## src/rtl/bicubic_upsample_sched_pkg.sv

```systemverilog
// Shared definitions for the bicubic upsample scheduler: channel geometry,
// one-hot FSM encoding and FSM helper functions.
// Optional feature macro: BCCI_PERF_CNT_EN (adds busy/stall perf counters).
package bicubic_upsample_sched_pkg;

  localparam int CHANNEL_WIDTH = 8;
  localparam int CHANNEL_NUM   = 3;
  localparam int PERF_CNT_W    = 32;
  localparam int WIN_PIX       = 16;
  localparam int PIX_W         = CHANNEL_NUM * CHANNEL_WIDTH;
  localparam int WIN_W         = WIN_PIX * PIX_W;
  localparam int CORE_W        = WIN_PIX * CHANNEL_WIDTH;

  // One-hot encoding; bits [3:1] double as the channel select vector.
  typedef enum logic [4:0] {
    ST_IDLE = 5'b00001,
    ST_CH0  = 5'b00010,
    ST_CH1  = 5'b00100,
    ST_CH2  = 5'b01000,
    ST_OUT  = 5'b10000
  } state_e;

  function automatic logic [CHANNEL_NUM-1:0] state_ch_sel(input state_e s);
    logic [4:0] v;
    v = s;
    return v[3:1];
  endfunction

  function automatic state_e ch_next(input state_e s);
    case (s)
      ST_CH0:  return ST_CH1;
      ST_CH1:  return ST_CH2;
      default: return ST_OUT;
    endcase
  endfunction

endpackage

```

## src/rtl/bicubic_upsample_sched_ch_slice.sv

```systemverilog
// Combinational gather/scatter between the packed RGB window and the
// single-channel core: picks channel c of all 16 pixels for the core and
// builds the write mask/data that drop the 16 core results into channel c.
module bicubic_upsample_sched_ch_slice
  import bicubic_upsample_sched_pkg::*;
(
  input  logic [CHANNEL_NUM-1:0] ch_sel,
  input  logic [WIN_W-1:0]       win,
  input  logic [CORE_W-1:0]      rsp,
  output logic [CORE_W-1:0]      core_p,
  output logic [WIN_W-1:0]       wr_mask,
  output logic [WIN_W-1:0]       wr_data
);

  // Gather the selected channel and spread core results to every channel lane
  always_comb begin
    core_p  = '0;
    wr_mask = '0;
    wr_data = '0;
    for (int k = 0; k < WIN_PIX; k++) begin
      for (int c = 0; c < CHANNEL_NUM; c++) begin
        core_p[k*CHANNEL_WIDTH +: CHANNEL_WIDTH] =
          core_p[k*CHANNEL_WIDTH +: CHANNEL_WIDTH] |
          ({CHANNEL_WIDTH{ch_sel[c]}} & win[k*PIX_W + c*CHANNEL_WIDTH +: CHANNEL_WIDTH]);
        wr_mask[k*PIX_W + c*CHANNEL_WIDTH +: CHANNEL_WIDTH] = {CHANNEL_WIDTH{ch_sel[c]}};
        wr_data[k*PIX_W + c*CHANNEL_WIDTH +: CHANNEL_WIDTH] = rsp[k*CHANNEL_WIDTH +: CHANNEL_WIDTH];
      end
    end
  end

endmodule

```

## src/rtl/bicubic_upsample_sched.sv

```systemverilog
// Bicubic upsample scheduler: accepts a 4x4 RGB window, runs each colour
// channel through a shared single-channel combinational core on successive
// cycles and presents the gathered 16-pixel RGB result downstream.
// Optional feature macro: BCCI_PERF_CNT_EN adds perf_busy_cnt/perf_stall_cnt.
module bicubic_upsample_sched
  import bicubic_upsample_sched_pkg::*;
(
  input  logic              clk,
  input  logic              rst_n,
  input  logic              bf_req_valid,
  output logic              bcci_req_ready,
  input  logic [WIN_W-1:0]  bf_req_data,
  output logic              core_req_valid,
  output logic [CORE_W-1:0] core_p,
  output logic              core_rsp_ready,
  input  logic              core_rsp_valid,
  input  logic [CORE_W-1:0] core_rsp_data,
  output logic              bcci_rsp_valid,
  output logic [WIN_W-1:0]  bcci_rsp_data,
  input  logic              bf_rsp_ready
`ifdef BCCI_PERF_CNT_EN
  ,
  output logic [PERF_CNT_W-1:0] perf_busy_cnt,
  output logic [PERF_CNT_W-1:0] perf_stall_cnt
`endif
);

  state_e            state_q, state_d;
  logic              init_q, init_d;
  logic [WIN_W-1:0]  win_q, win_d;
  logic [WIN_W-1:0]  out_q, out_d;
  logic [WIN_W-1:0]  wr_mask;
  logic [WIN_W-1:0]  wr_data;

  bicubic_upsample_sched_ch_slice u_slice (
    .ch_sel  (state_ch_sel(state_q)),
    .win     (win_q),
    .rsp     (core_rsp_data),
    .core_p  (core_p),
    .wr_mask (wr_mask),
    .wr_data (wr_data)
  );

  assign bcci_rsp_data = out_q;

  // Next-state, register loads and handshake outputs
  always_comb begin
    state_d        = state_q;
    init_d         = 1'b1;
    win_d          = win_q;
    out_d          = out_q;
    bcci_req_ready = 1'b0;
    core_req_valid = 1'b0;
    core_rsp_ready = 1'b0;
    bcci_rsp_valid = 1'b0;
    case (state_q)
      ST_IDLE: begin
        // init_q keeps ready low until the first clock after reset release
        bcci_req_ready = init_q;
        if (bf_req_valid && init_q) begin
          win_d   = bf_req_data;
          state_d = ST_CH0;
        end
      end
      ST_CH0, ST_CH1, ST_CH2: begin
        core_req_valid = 1'b1;
        core_rsp_ready = 1'b1;
        if (core_rsp_valid) begin
          out_d   = (out_q & ~wr_mask) | (wr_data & wr_mask);
          state_d = ch_next(state_q);
        end
      end
      ST_OUT: begin
        bcci_rsp_valid = 1'b1;
        // A new window can only enter as the current result leaves
        bcci_req_ready = bf_rsp_ready;
        if (bf_rsp_ready) begin
          if (bf_req_valid) begin
            win_d   = bf_req_data;
            state_d = ST_CH0;
          end else begin
            state_d = ST_IDLE;
          end
        end
      end
      default: state_d = ST_IDLE;
    endcase
  end

  // FSM state plus input/output window registers
  always_ff @(posedge clk or negedge rst_n) begin
    if (!rst_n) begin
      state_q <= ST_IDLE;
      init_q  <= 1'b0;
      win_q   <= '0;
      out_q   <= '0;
    end else begin
      state_q <= state_d;
      init_q  <= init_d;
      win_q   <= win_d;
      out_q   <= out_d;
    end
  end

`ifdef BCCI_PERF_CNT_EN
  logic [PERF_CNT_W-1:0] busy_q, busy_d;
  logic [PERF_CNT_W-1:0] stall_q, stall_d;

  // Saturating increments for busy and downstream-stall cycles
  always_comb begin
    busy_d  = busy_q;
    stall_d = stall_q;
    if ((state_q != ST_IDLE) && (busy_q != '1))
      busy_d = busy_q + PERF_CNT_W'(1);
    if (bcci_rsp_valid && !bf_rsp_ready && (stall_q != '1))
      stall_d = stall_q + PERF_CNT_W'(1);
  end

  // Perf counter registers
  always_ff @(posedge clk or negedge rst_n) begin
    if (!rst_n) begin
      busy_q  <= '0;
      stall_q <= '0;
    end else begin
      busy_q  <= busy_d;
      stall_q <= stall_d;
    end
  end

  assign perf_busy_cnt  = busy_q;
  assign perf_stall_cnt = stall_q;
`endif

endmodule

```

## config.mk

```make
export PLATFORM = ihp-sg13g2
export DESIGN_NAME = bicubic_upsample_sched
export DESIGN_NICKNAME = d
export VERILOG_FILES = /design/src/rtl/bicubic_upsample_sched_pkg.sv /design/src/rtl/bicubic_upsample_sched_ch_slice.sv /design/src/rtl/bicubic_upsample_sched.sv
export SDC_FILE = /design/constraint.sdc
export NUM_CORES = 1
export LEC_CHECK = 0
export ABC_AREA = 1
export BUFFER_PORTS_ARGS = -buffer_cell sg13g2_buf_4
export CAP_MARGIN = 20
export CELL_PAD_IN_SITES_DETAIL_PLACEMENT = 0
export CELL_PAD_IN_SITES_GLOBAL_PLACEMENT = 1
export CORE_UTILIZATION = 35
export CTS_BUF_LIST = sg13g2_buf_8
export DETAILED_ROUTE_END_ITERATION = 8
export PLACE_DENSITY_LB_ADDON = 0.15
export SETUP_SLACK_MARGIN = 0.2
export SLEW_MARGIN = 20
export SYNTH_ARGS = -nofsm -noshare
export SYNTH_HDL_FRONTEND = slang
export SYNTH_SLANG_ARGS = --single-unit
```

## constraint.sdc

```tcl
create_clock -name clk -period 1.7 [get_ports clk]
set_input_delay 0.17 -clock clk [delete_from_list [all_inputs] [get_ports clk]]
set_output_delay 0.17 -clock clk [all_outputs]
set_load 0.005 [all_outputs]
```

==> metrics.csv, run 1 <==
metric,value,unit
top achievable clock speed,634,MHz
core area,190000,um^2
status,finished with violations,
wire length per cell,35.3,um
Overall Global Routing Usage,12.2,%
site row count,115,
"Core Util, Final",55.1,%
crit path DAT,1.87,ns
Post-Layout Cell Count,6185,
Peak supply drop,33.6,mV
H-tree levels,4,
critical path data required time,2.00,ns
CTS tree,built,
Final Critical Period,1.58,ns
worst clock skew,0.00923,ns
area grow syn2layout,56.7,%
leakage power,6390,nW
reg2reg end,win_q[360],
Mapped Nets,4498,
clock network fraction of total power,13.1,%
Post-Route WL,218000,um
Final setup viols,0,
Slew HR,89.2,%
Die Y,472,um
drt first pass iters,5,
Nets,6686,
Post-Syn Instances,3981,
pre-CTS WS,-0.110,ns
#FFs+latches synth,774,
Cell Int Power,58.1,mW
clk buf depth,3,
Comb pwr share,40.7,%
worst-margin pin slew,0.272,ns
DP HPWL,174000,um
worst r2r src,state_q[2],
WHS Endpoint,bcci_rsp_data[20],
yosys warns,1,
hold depth,4,
crit path launch type,register,
R2R setup slack,0.12,ns
Vias per Instance,5.83,
HP Class,input port to register,
input/output buffers,1032,
"Slew Viols, Final",0,
# Max-Cap Violations,0,
PnR worst setup slack,0.122,ns
Netlist cell types,19,
share of cells above drive strength 1,34.2,%
initial antenna violation count,3,
CP Class,register to register,
GPL Wtd Cong,0.611,
vias in the first global route,37500,
crit path max fanout,8,
Initial Util,35.2,%
Tapcells,0,
"Seq/Total Area, Yosys",56.8,%
Pwr Density,759,nW/um^2
"CTS clk-pin slew, worst paths",0.03,ns
CP Capture Type,register,
I/O pins,1033,
average size of a mapped cell,16.8,um^2
Die W,472,um
first-pass GRT wire length,307000,um
RSZ-0062 raised after global routing,true,
switching share of total power,26.8,%
max-fanout violation count,1,
root buffer cell,buf_8,
TritonCTS buffer count,114,
synthesized area,66700,um^2
gr ovfl total,0,
Tcrit/Tclk final,92.8,%
drc violations,0,
initial DRC count,1800,
largest net degree at the start of global routing,17,
violations in the final reports,max-fanout violations,
Reg2Reg Depth,13,
HP Start,core_rsp_valid,
part of the power in registers,46.2,%
"commonest non-fill, non-tap cell in the layout",nand2_1,
worst-skew pair later-pin latency,0.42,ns
Sink Count,774,
Final Hold Viols,0,
Psw,21.3,mW
most frequent cells in the layout,"nand2_1, buf_4, dfrbpq_1",
remaining antenna violation count,0,
routed vias,36100,
Placed Instances,5409,
Die Area,222000,um^2
[power groups by stage]
| stage | Sequential (mW) | Combinational [mW] | Clock (mW) |
|---|---|---|---|
| after detailed placement | 36.7 | 21.1 | 0 |
| after CTS | 36.6 | 26.0 | 10.5 |
| final | 36.6 | 32.3 | 10.4 |
| after floorplan | 36.0 | 12.6 | 0 |
| after global placement | 36.7 | 20.9 | 0 |
| after global routing | 37.1 | 34.6 | 11.1 |
[critical path, cell delays in order (launching register included)]
cell and delay, ns:
dfrbpq_2 0.22, buf_2 0.10, nor2_2 0.07, nand3_1 0.13, o21ai_1 0.19, buf_8 0.15
buf_16 0.10, buf_8 0.08, buf_8 0.06, buf_16 0.06, buf_16 0.07, buf_16 0.06
nand3_1 0.10, nand2_1 0.06
[per-layer routing]
layer	track usage, %	vias up	routed length [um]
Metal1	-	18200	-
Metal2	28.1	17100	109000
Metal3	20.8	697	102000
Metal4	0.378	12	6070
Metal5	0.115	-	574
[cells in the mapped netlist, drive strengths merged]
| library cell | n | share of area [%] |
|---|---|---|
| nand2 | 1935 | 23 |
| dfrbpq | 774 | 57 |
| nand3 | 517 | 7.0 |
| nand4 | 384 | 6.3 |
| buf | 350 | 7.0 |
| inv | 6 | 0.049 |
| nor2 | 5 | 0.060 |
| nor3 | 3 | 0.041 |
| a21oi | 2 | 0.027 |
| o21ai | 2 | 0.027 |
| nand2b | 1 | 0.014 |
| nor2b | 1 | 0.019 |
| tiehi | 1 | 0.011 |
[cell type report]
cell class	instances	area, um^2
inverters	6	34.5
tie cells	1	7.26
repair buffers	2422	38700
multi-input cells	2850	24900
flip-flops and latches	774	37900
clock buffers	129	3040
clock inverters	2	10.9
fillers	10100	85100
diodes	1	5.44
[state kept, by name, summed over array words and instances, names as in the netlist]
signal / cells
init_q: 1
bcci_rsp_data: 384
state_q: 5
win_q: 384
[per-stage QoR]
stage	instance area, um^2	TNS [ns]	hold WS (ns)	total power [mW]
global placement	83800	0	0.275	57.6
detailed placement	83800	-1.29	0.277	57.8
finish	105000	0	0.126	79.3
CTS	99500	0	0.0465	73.0
floorplan	66700	0	0.264	48.5
global route	105000	-0.0676	0.0369	82.8
[cells by family after synthesis]
family,count (synthesis),synth area share [%]
AOI/OAI and AO/OA,4,0.0544
buffers and inverters,356,7.01
DFF,774,56.8
other,1,0.0109
and+or+nand+nor,2846,36.1
[repair_timing]
action                                  in CTS  in global routing
resized for setup                          465                536
endpoints found under the setup margin     676                864
cloned                                       0                  0
hold endpoints to repair                   770                  0
hold buffers                               514                  0
pin swaps                                   78                144
setup buffers                               61                 69
[how the worst max path moves through the flow]
stage | endpoint | slack (ns) | from
floorplan | win_q[298] | 0.46 | state_q[2]
global placement | win_q[69] | 0.03 | state_q[3]
detailed placement | win_q[378] | -0.11 | state_q[3]
CTS | core_rsp_ready | 0.08 | state_q[2]
global route | core_rsp_ready | -0.02 | state_q[2]
finish | win_q[360] | 0.12 | state_q[2]
Power figures use the tool's default switching activity.
==> run 2: changes to the inputs <==
--- a/config.mk
+++ b/config.mk
@@ -10,9 +10,10 @@
 export CAP_MARGIN = 20
 export CELL_PAD_IN_SITES_DETAIL_PLACEMENT = 0
 export CELL_PAD_IN_SITES_GLOBAL_PLACEMENT = 1
-export CORE_UTILIZATION = 35
+export CORE_UTILIZATION = 43
 export CTS_BUF_LIST = sg13g2_buf_8
 export DETAILED_ROUTE_END_ITERATION = 8
+export HOLD_SLACK_MARGIN = 0.08
 export PLACE_DENSITY_LB_ADDON = 0.15
 export SETUP_SLACK_MARGIN = 0.2
 export SLEW_MARGIN = 20
==> metrics.csv, run 2 (synthesis results as in run 1) <==
metric,value,unit
gr ovfl total,0,
Die Area,184000,um^2
Nets,6660,
first-pass GRT wire length,297000,um
initial DRC count,2505,
worst r2r src,state_q[2],
GPL Wtd Cong,0.615,
Vias per Instance,5.90,
CTS tree,built,
violations in the final reports,max-fanout violations,
Post-Layout Cell Count,6158,
placed cell area,83600,um^2
CP Capture Type,register,
Overall Global Routing Usage,14.2,%
remaining antenna violation count,0,
max-fanout violation count,1,
I/O pins,1033,
final instance area,102000,um^2
"commonest non-fill, non-tap cell in the layout",nand2_1,
drt first pass iters,5,
WHS Endpoint,win_q[251],
root buffer cell,buf_8,
Sink Count,774,
area grow syn2layout,52.7,%
worst-skew pair later-pin latency,0.41,ns
Initial Util,43.5,%
H-tree levels,4,
HP Start,win_q[251],
CP Class,register to register,
initial antenna violation count,0,
antenna cells,0,
hold depth,2,
"CTS clk-pin slew, worst paths",0.03,ns
routed vias,36300,
site row count,103,
worst clock skew,0.0143,ns
Tapcells,0,
Slew HR,89.1,%
Placed Instances,5430,
clk buf depth,3,
Die W,429,um
Fin Setup TNS,0,ns
status,finished with violations,
crit path max fanout,8,
Final Hold Viols,0,
Post-Route WL,211000,um
vias in the first global route,37200,
RSZ-0062 raised after global routing,true,
TritonCTS buffer count,114,
crit path DAT,1.90,ns
core area,153000,um^2
largest net degree at the start of global routing,17,
Final Critical Period,1.61,ns
Final setup viols,0,
# Max-Cap Violations,0,
wire length per cell,34.2,um
Peak supply drop,94.0,mV
reg2reg end,bcci_rsp_data[87],
critical path data required time,1.99,ns
share of cells above drive strength 1,33.5,%
leakage power,4260,nW
Die Y,429,um
input/output buffers,1032,
R2R setup slack,0.09,ns
HP Class,register to register,
Tcrit/Tclk final,94.9,%
drc violations,0,
crit path launch type,register,
most frequent cells in the layout,"nand2_1, buf_4, dfrbpq_1",
"Slew Viols, Final",0,
Reg2Reg Depth,14,
top achievable clock speed,620,MHz
Pwr Density,745,nW/um^2
worst-margin pin slew,0.274,ns
DP HPWL,165000,um
-- run 2: cell count changes in the layout (fill, tap and decap cells not counted), moves of 7 or more --
cell     previous run  this run
buf_16            173       108
buf_2             103       125
nand2_1          1437      1455
nand2_2           498       480
buf_4            1099      1113
buf_1             431       438
-- run 2: where the power goes --
| part | switching (mW) | internal [mW] |
|---|---|---|
| clock network | 4.73 | 5.57 |
| logic | 13.0 | 15.9 |
| registers | 2.81 | 33.8 |
-- run 2: how the worst max path moves through the flow --
stage | from | to | slack [ns] | depth (start not counted)
floorplan | state_q[2] | win_q[298] | 0.46 | 11
global placement | state_q[0] | win_q[257] | 0.02 | 8
detailed placement | state_q[3] | win_q[236] | -0.09 | 10
CTS | state_q[1] | core_req_valid | 0.12 | 10
global route | state_q[2] | win_q[260] | -0.02 | 13
finish | state_q[2] | bcci_rsp_data[87] | 0.09 | 14
-- run 2: metrics by stage --
stage          hold WS (ns)  total power, mW  util, %  setup WS [ns]
3_5_place_dp          0.277             57.2     54.5        -0.0910
6_report              0.284             75.9     66.5         0.0861
3_3_place_gp          0.274             56.8     54.5         0.0227
4_1_cts               0.248             70.1     63.4          0.118
2_1_floorplan         0.264             48.5        -          0.464
5_1_grt               0.243             79.2     66.5        -0.0237
-- run 2: critical path, stage by stage (launching register included) --
cell	delay (ns)
dfrbpq_2	0.20
buf_2	0.09
nor2_2	0.10
buf_1	0.11
nand2_2	0.04
nand3_1	0.07
buf_1	0.08
buf_2	0.08
buf_8	0.07
nand3_1	0.10
buf_8	0.13
buf_2	0.14
buf_1	0.18
nand2_1	0.06
nand2_1	0.05
-- run 2: routing by layer --
| metal | wire (um) | GRT usage [%] | part of all wire, % |
|---|---|---|---|
| Metal5 | 414 | 0.0740 | 0.20 |
| Metal4 | 10500 | 0.931 | 5.0 |
| Metal3 | 95900 | 23.5 | 46 |
| Metal2 | 104000 | 33.0 | 49 |
-- run 2: layout make-up --
class / count / area, um^2
tie: 1 / 7.26
sequential: 774 / 37900
inverter: 6 / 39.9
clock inverter: 2 / 10.9
timing repair buffer: 2396 / 36100
clock buffer: 129 / 3040
multi-input combinational: 2850 / 24800
fill: 7167 / 51400
-- run 2: timing repair --
item | 4_1_cts | 5_1_grt
resized for setup | 337 | 548
endpoints found under the setup margin | 778 | 825
setup buffers | 33 | 48
hold buffers | 516 | 0
endpoints found under the hold margin | 771 | 0
pin swaps | 20 | 37
==> run 3: changes to the inputs <==
--- a/config.mk
+++ b/config.mk
@@ -6,16 +6,16 @@
 export NUM_CORES = 1
 export LEC_CHECK = 0
 export ABC_AREA = 1
-export BUFFER_PORTS_ARGS = -buffer_cell sg13g2_buf_4
 export CAP_MARGIN = 20
 export CELL_PAD_IN_SITES_DETAIL_PLACEMENT = 0
 export CELL_PAD_IN_SITES_GLOBAL_PLACEMENT = 1
-export CORE_UTILIZATION = 43
+export CORE_UTILIZATION = 50
 export CTS_BUF_LIST = sg13g2_buf_8
 export DETAILED_ROUTE_END_ITERATION = 8
+export DONT_BUFFER_PORTS = 1
 export HOLD_SLACK_MARGIN = 0.08
 export PLACE_DENSITY_LB_ADDON = 0.15
-export SETUP_SLACK_MARGIN = 0.2
+export SETUP_SLACK_MARGIN = 0.05
 export SLEW_MARGIN = 20
 export SYNTH_ARGS = -nofsm -noshare
 export SYNTH_HDL_FRONTEND = slang
==> metrics.csv, run 3 (synthesis results as in run 1) <==
metric,value,unit
fill cell count,6614,
crit path launch type,register,
first-pass GRT wire length,267000,um
worst-skew pair later-pin latency,0.41,ns
worst clock skew,0.0219,ns
Tapcells,0,
CTS tree,built,
gr ovfl total,0,
antenna cells,0,
top layer in use,Metal5,
"commonest non-fill, non-tap cell in the layout",nand2_1,
PnR worst setup slack,0.119,ns
area grow syn2layout,20.2,%
I/O pins,1033,
Final Hold Viols,121,
DP HPWL,148000,um
Overall Global Routing Usage,14.6,%
initial antenna violation count,4,
leakage power,3860,nW
DR WL Metal3,85700,um
Die Area,160000,um^2
wire length per cell,38.3,um
largest net degree at the start of global routing,389,
Die Y,400,um
Peak supply drop,21.6,mV
Sink Count,774,
routed vias,33000,
crit path max fanout,8,
TritonCTS buffer count,114,
Routed Metal2 length,92000,um
critical path data required time,1.97,ns
Initial Util,50.4,%
Tcrit/Tclk final,93.0,%
"Core Util, Final",60.6,%
Post-Route WL,189000,um
worst-margin pin slew,0.353,ns
most frequent cells in the layout,"nand2_1, dfrbpq_1, dlygate4sd3_1",
Final Critical Period,1.58,ns
drt first pass iters,5,
core area,132000,um^2
input/output buffers,0,
drc violations,0,
pre-CTS WS,-0.237,ns
clk buf depth,3,
# Max-Cap Violations,0,
"Slew Viols, Final",0,
status,finished with violations,
max-fanout violation count,2,
initial DRC count,2339,
GPL Wtd Cong,0.616,
share of cells above drive strength 1,13.8,%
HP Class,input port to asynchronous set/reset pin,
Final setup viols,0,
RSZ-0062 raised after global routing,true,
top achievable clock speed,632,MHz
Slew HR,85.9,%
crit path DAT,1.85,ns
Vias per Instance,6.68,
H-tree levels,4,
site row count,96,
violations in the final reports,"negative hold slack, max-fanout violations",
CP Capture Type,register,
root buffer cell,buf_8,
Nets,5443,
CP Class,register to register,
wire length on Metal4,10600,um
vias in the first global route,32200,
Pwr Density,811,nW/um^2
"CTS clk-pin slew, worst paths",0.03,ns
remaining antenna violation count,0,
hold_ws,-0.116,ns
Die W,400,um
[run 3: changes by cell type in the layout (fill, tap and decap cells not counted), sizes merged]
cell         before  now
buf            2009  789
dlygate4sd3     516  519
inv               8    7
[run 3: critical path: stages, from the launching register on]
cell	delay, ns
dfrbpq_1	0.19
nor2b_2	0.13
nand3_1	0.14
o21ai_1	0.14
buf_2	0.12
buf_2	0.10
buf_8	0.10
buf_8	0.09
buf_2	0.12
buf_4	0.13
nand3_1	0.13
nand2_1	0.06
[run 3: layout make-up]
| cell class | count | area, um^2 | share of cell area [%] |
|---|---|---|---|
| Clock buffer | 129 | 3040 | 3.79 |
| Clock inverter | 1 | 7.26 | 0.00904 |
| Inverter | 6 | 32.7 | 0.0407 |
| Multi-Input combinational cell | 2850 | 24100 | 30.1 |
| Sequential cell | 774 | 37900 | 47.3 |
| Tie cell | 1 | 7.26 | 0.00904 |
| Timing Repair Buffer | 1179 | 15100 | 18.8 |
[run 3: routing by layer]
layer | vias to the layer above | global-route usage, %
Metal1 | 15800 | -
Metal2 | 15800 | 34.9
Metal3 | 1340 | 23.7
Metal4 | 52 | 0.826
Metal5 | - | 0.0895
[run 3: timing repair]
action	4_1_cts	5_1_grt
pin swaps	9	28
hold endpoints to repair	877	217
hold buffers	516	4
setup buffers	10	3
gates resized for setup	90	125
setup endpoints to repair	296	450
[run 3: metrics by stage]
| stage | cell area, um^2 | power, mW | TNS (ns) | instances |
|---|---|---|---|---|
| 4_1_cts | 79500 | 64.1 | 0 | 4935 |
| 5_1_grt | 80200 | 67.9 | -0.668 | 4940 |
| 3_5_place_dp | 67700 | 53.0 | -20.72 | 4279 |
| 6_report | 80200 | 65.1 | 0 | 4940 |
| 3_3_place_gp | 67700 | 52.3 | -4.70 | 4274 |
| 2_1_floorplan | 66700 | 48.5 | 0 | 3981 |
[run 3: path summary, 6_finish.rpt]
path                                startpoint                  to  slack (ns)  depth (start not counted)
max in group asynchronous                rst_n  bcci_rsp_data[370]        0.38                          7
worst min-delay path                     rst_n          win_q[117]       -0.12                          0
worst max register to register      state_q[0]          win_q[374]        0.12                         11
min in group clk                core_rsp_valid  bcci_rsp_data[161]       -0.03                          2
worst max-delay path                state_q[0]          win_q[374]        0.12                         11
worst min register to register      win_q[290]          win_q[290]        0.29                          2
[run 3: power by group]
| group | switching (mW) | internal [mW] |
|---|---|---|
| Clock | 4.66 | 5.57 |
| Combinational | 10.4 | 7.33 |
| Sequential | 3.32 | 33.9 |
| Total | 18.3 | 46.8 |
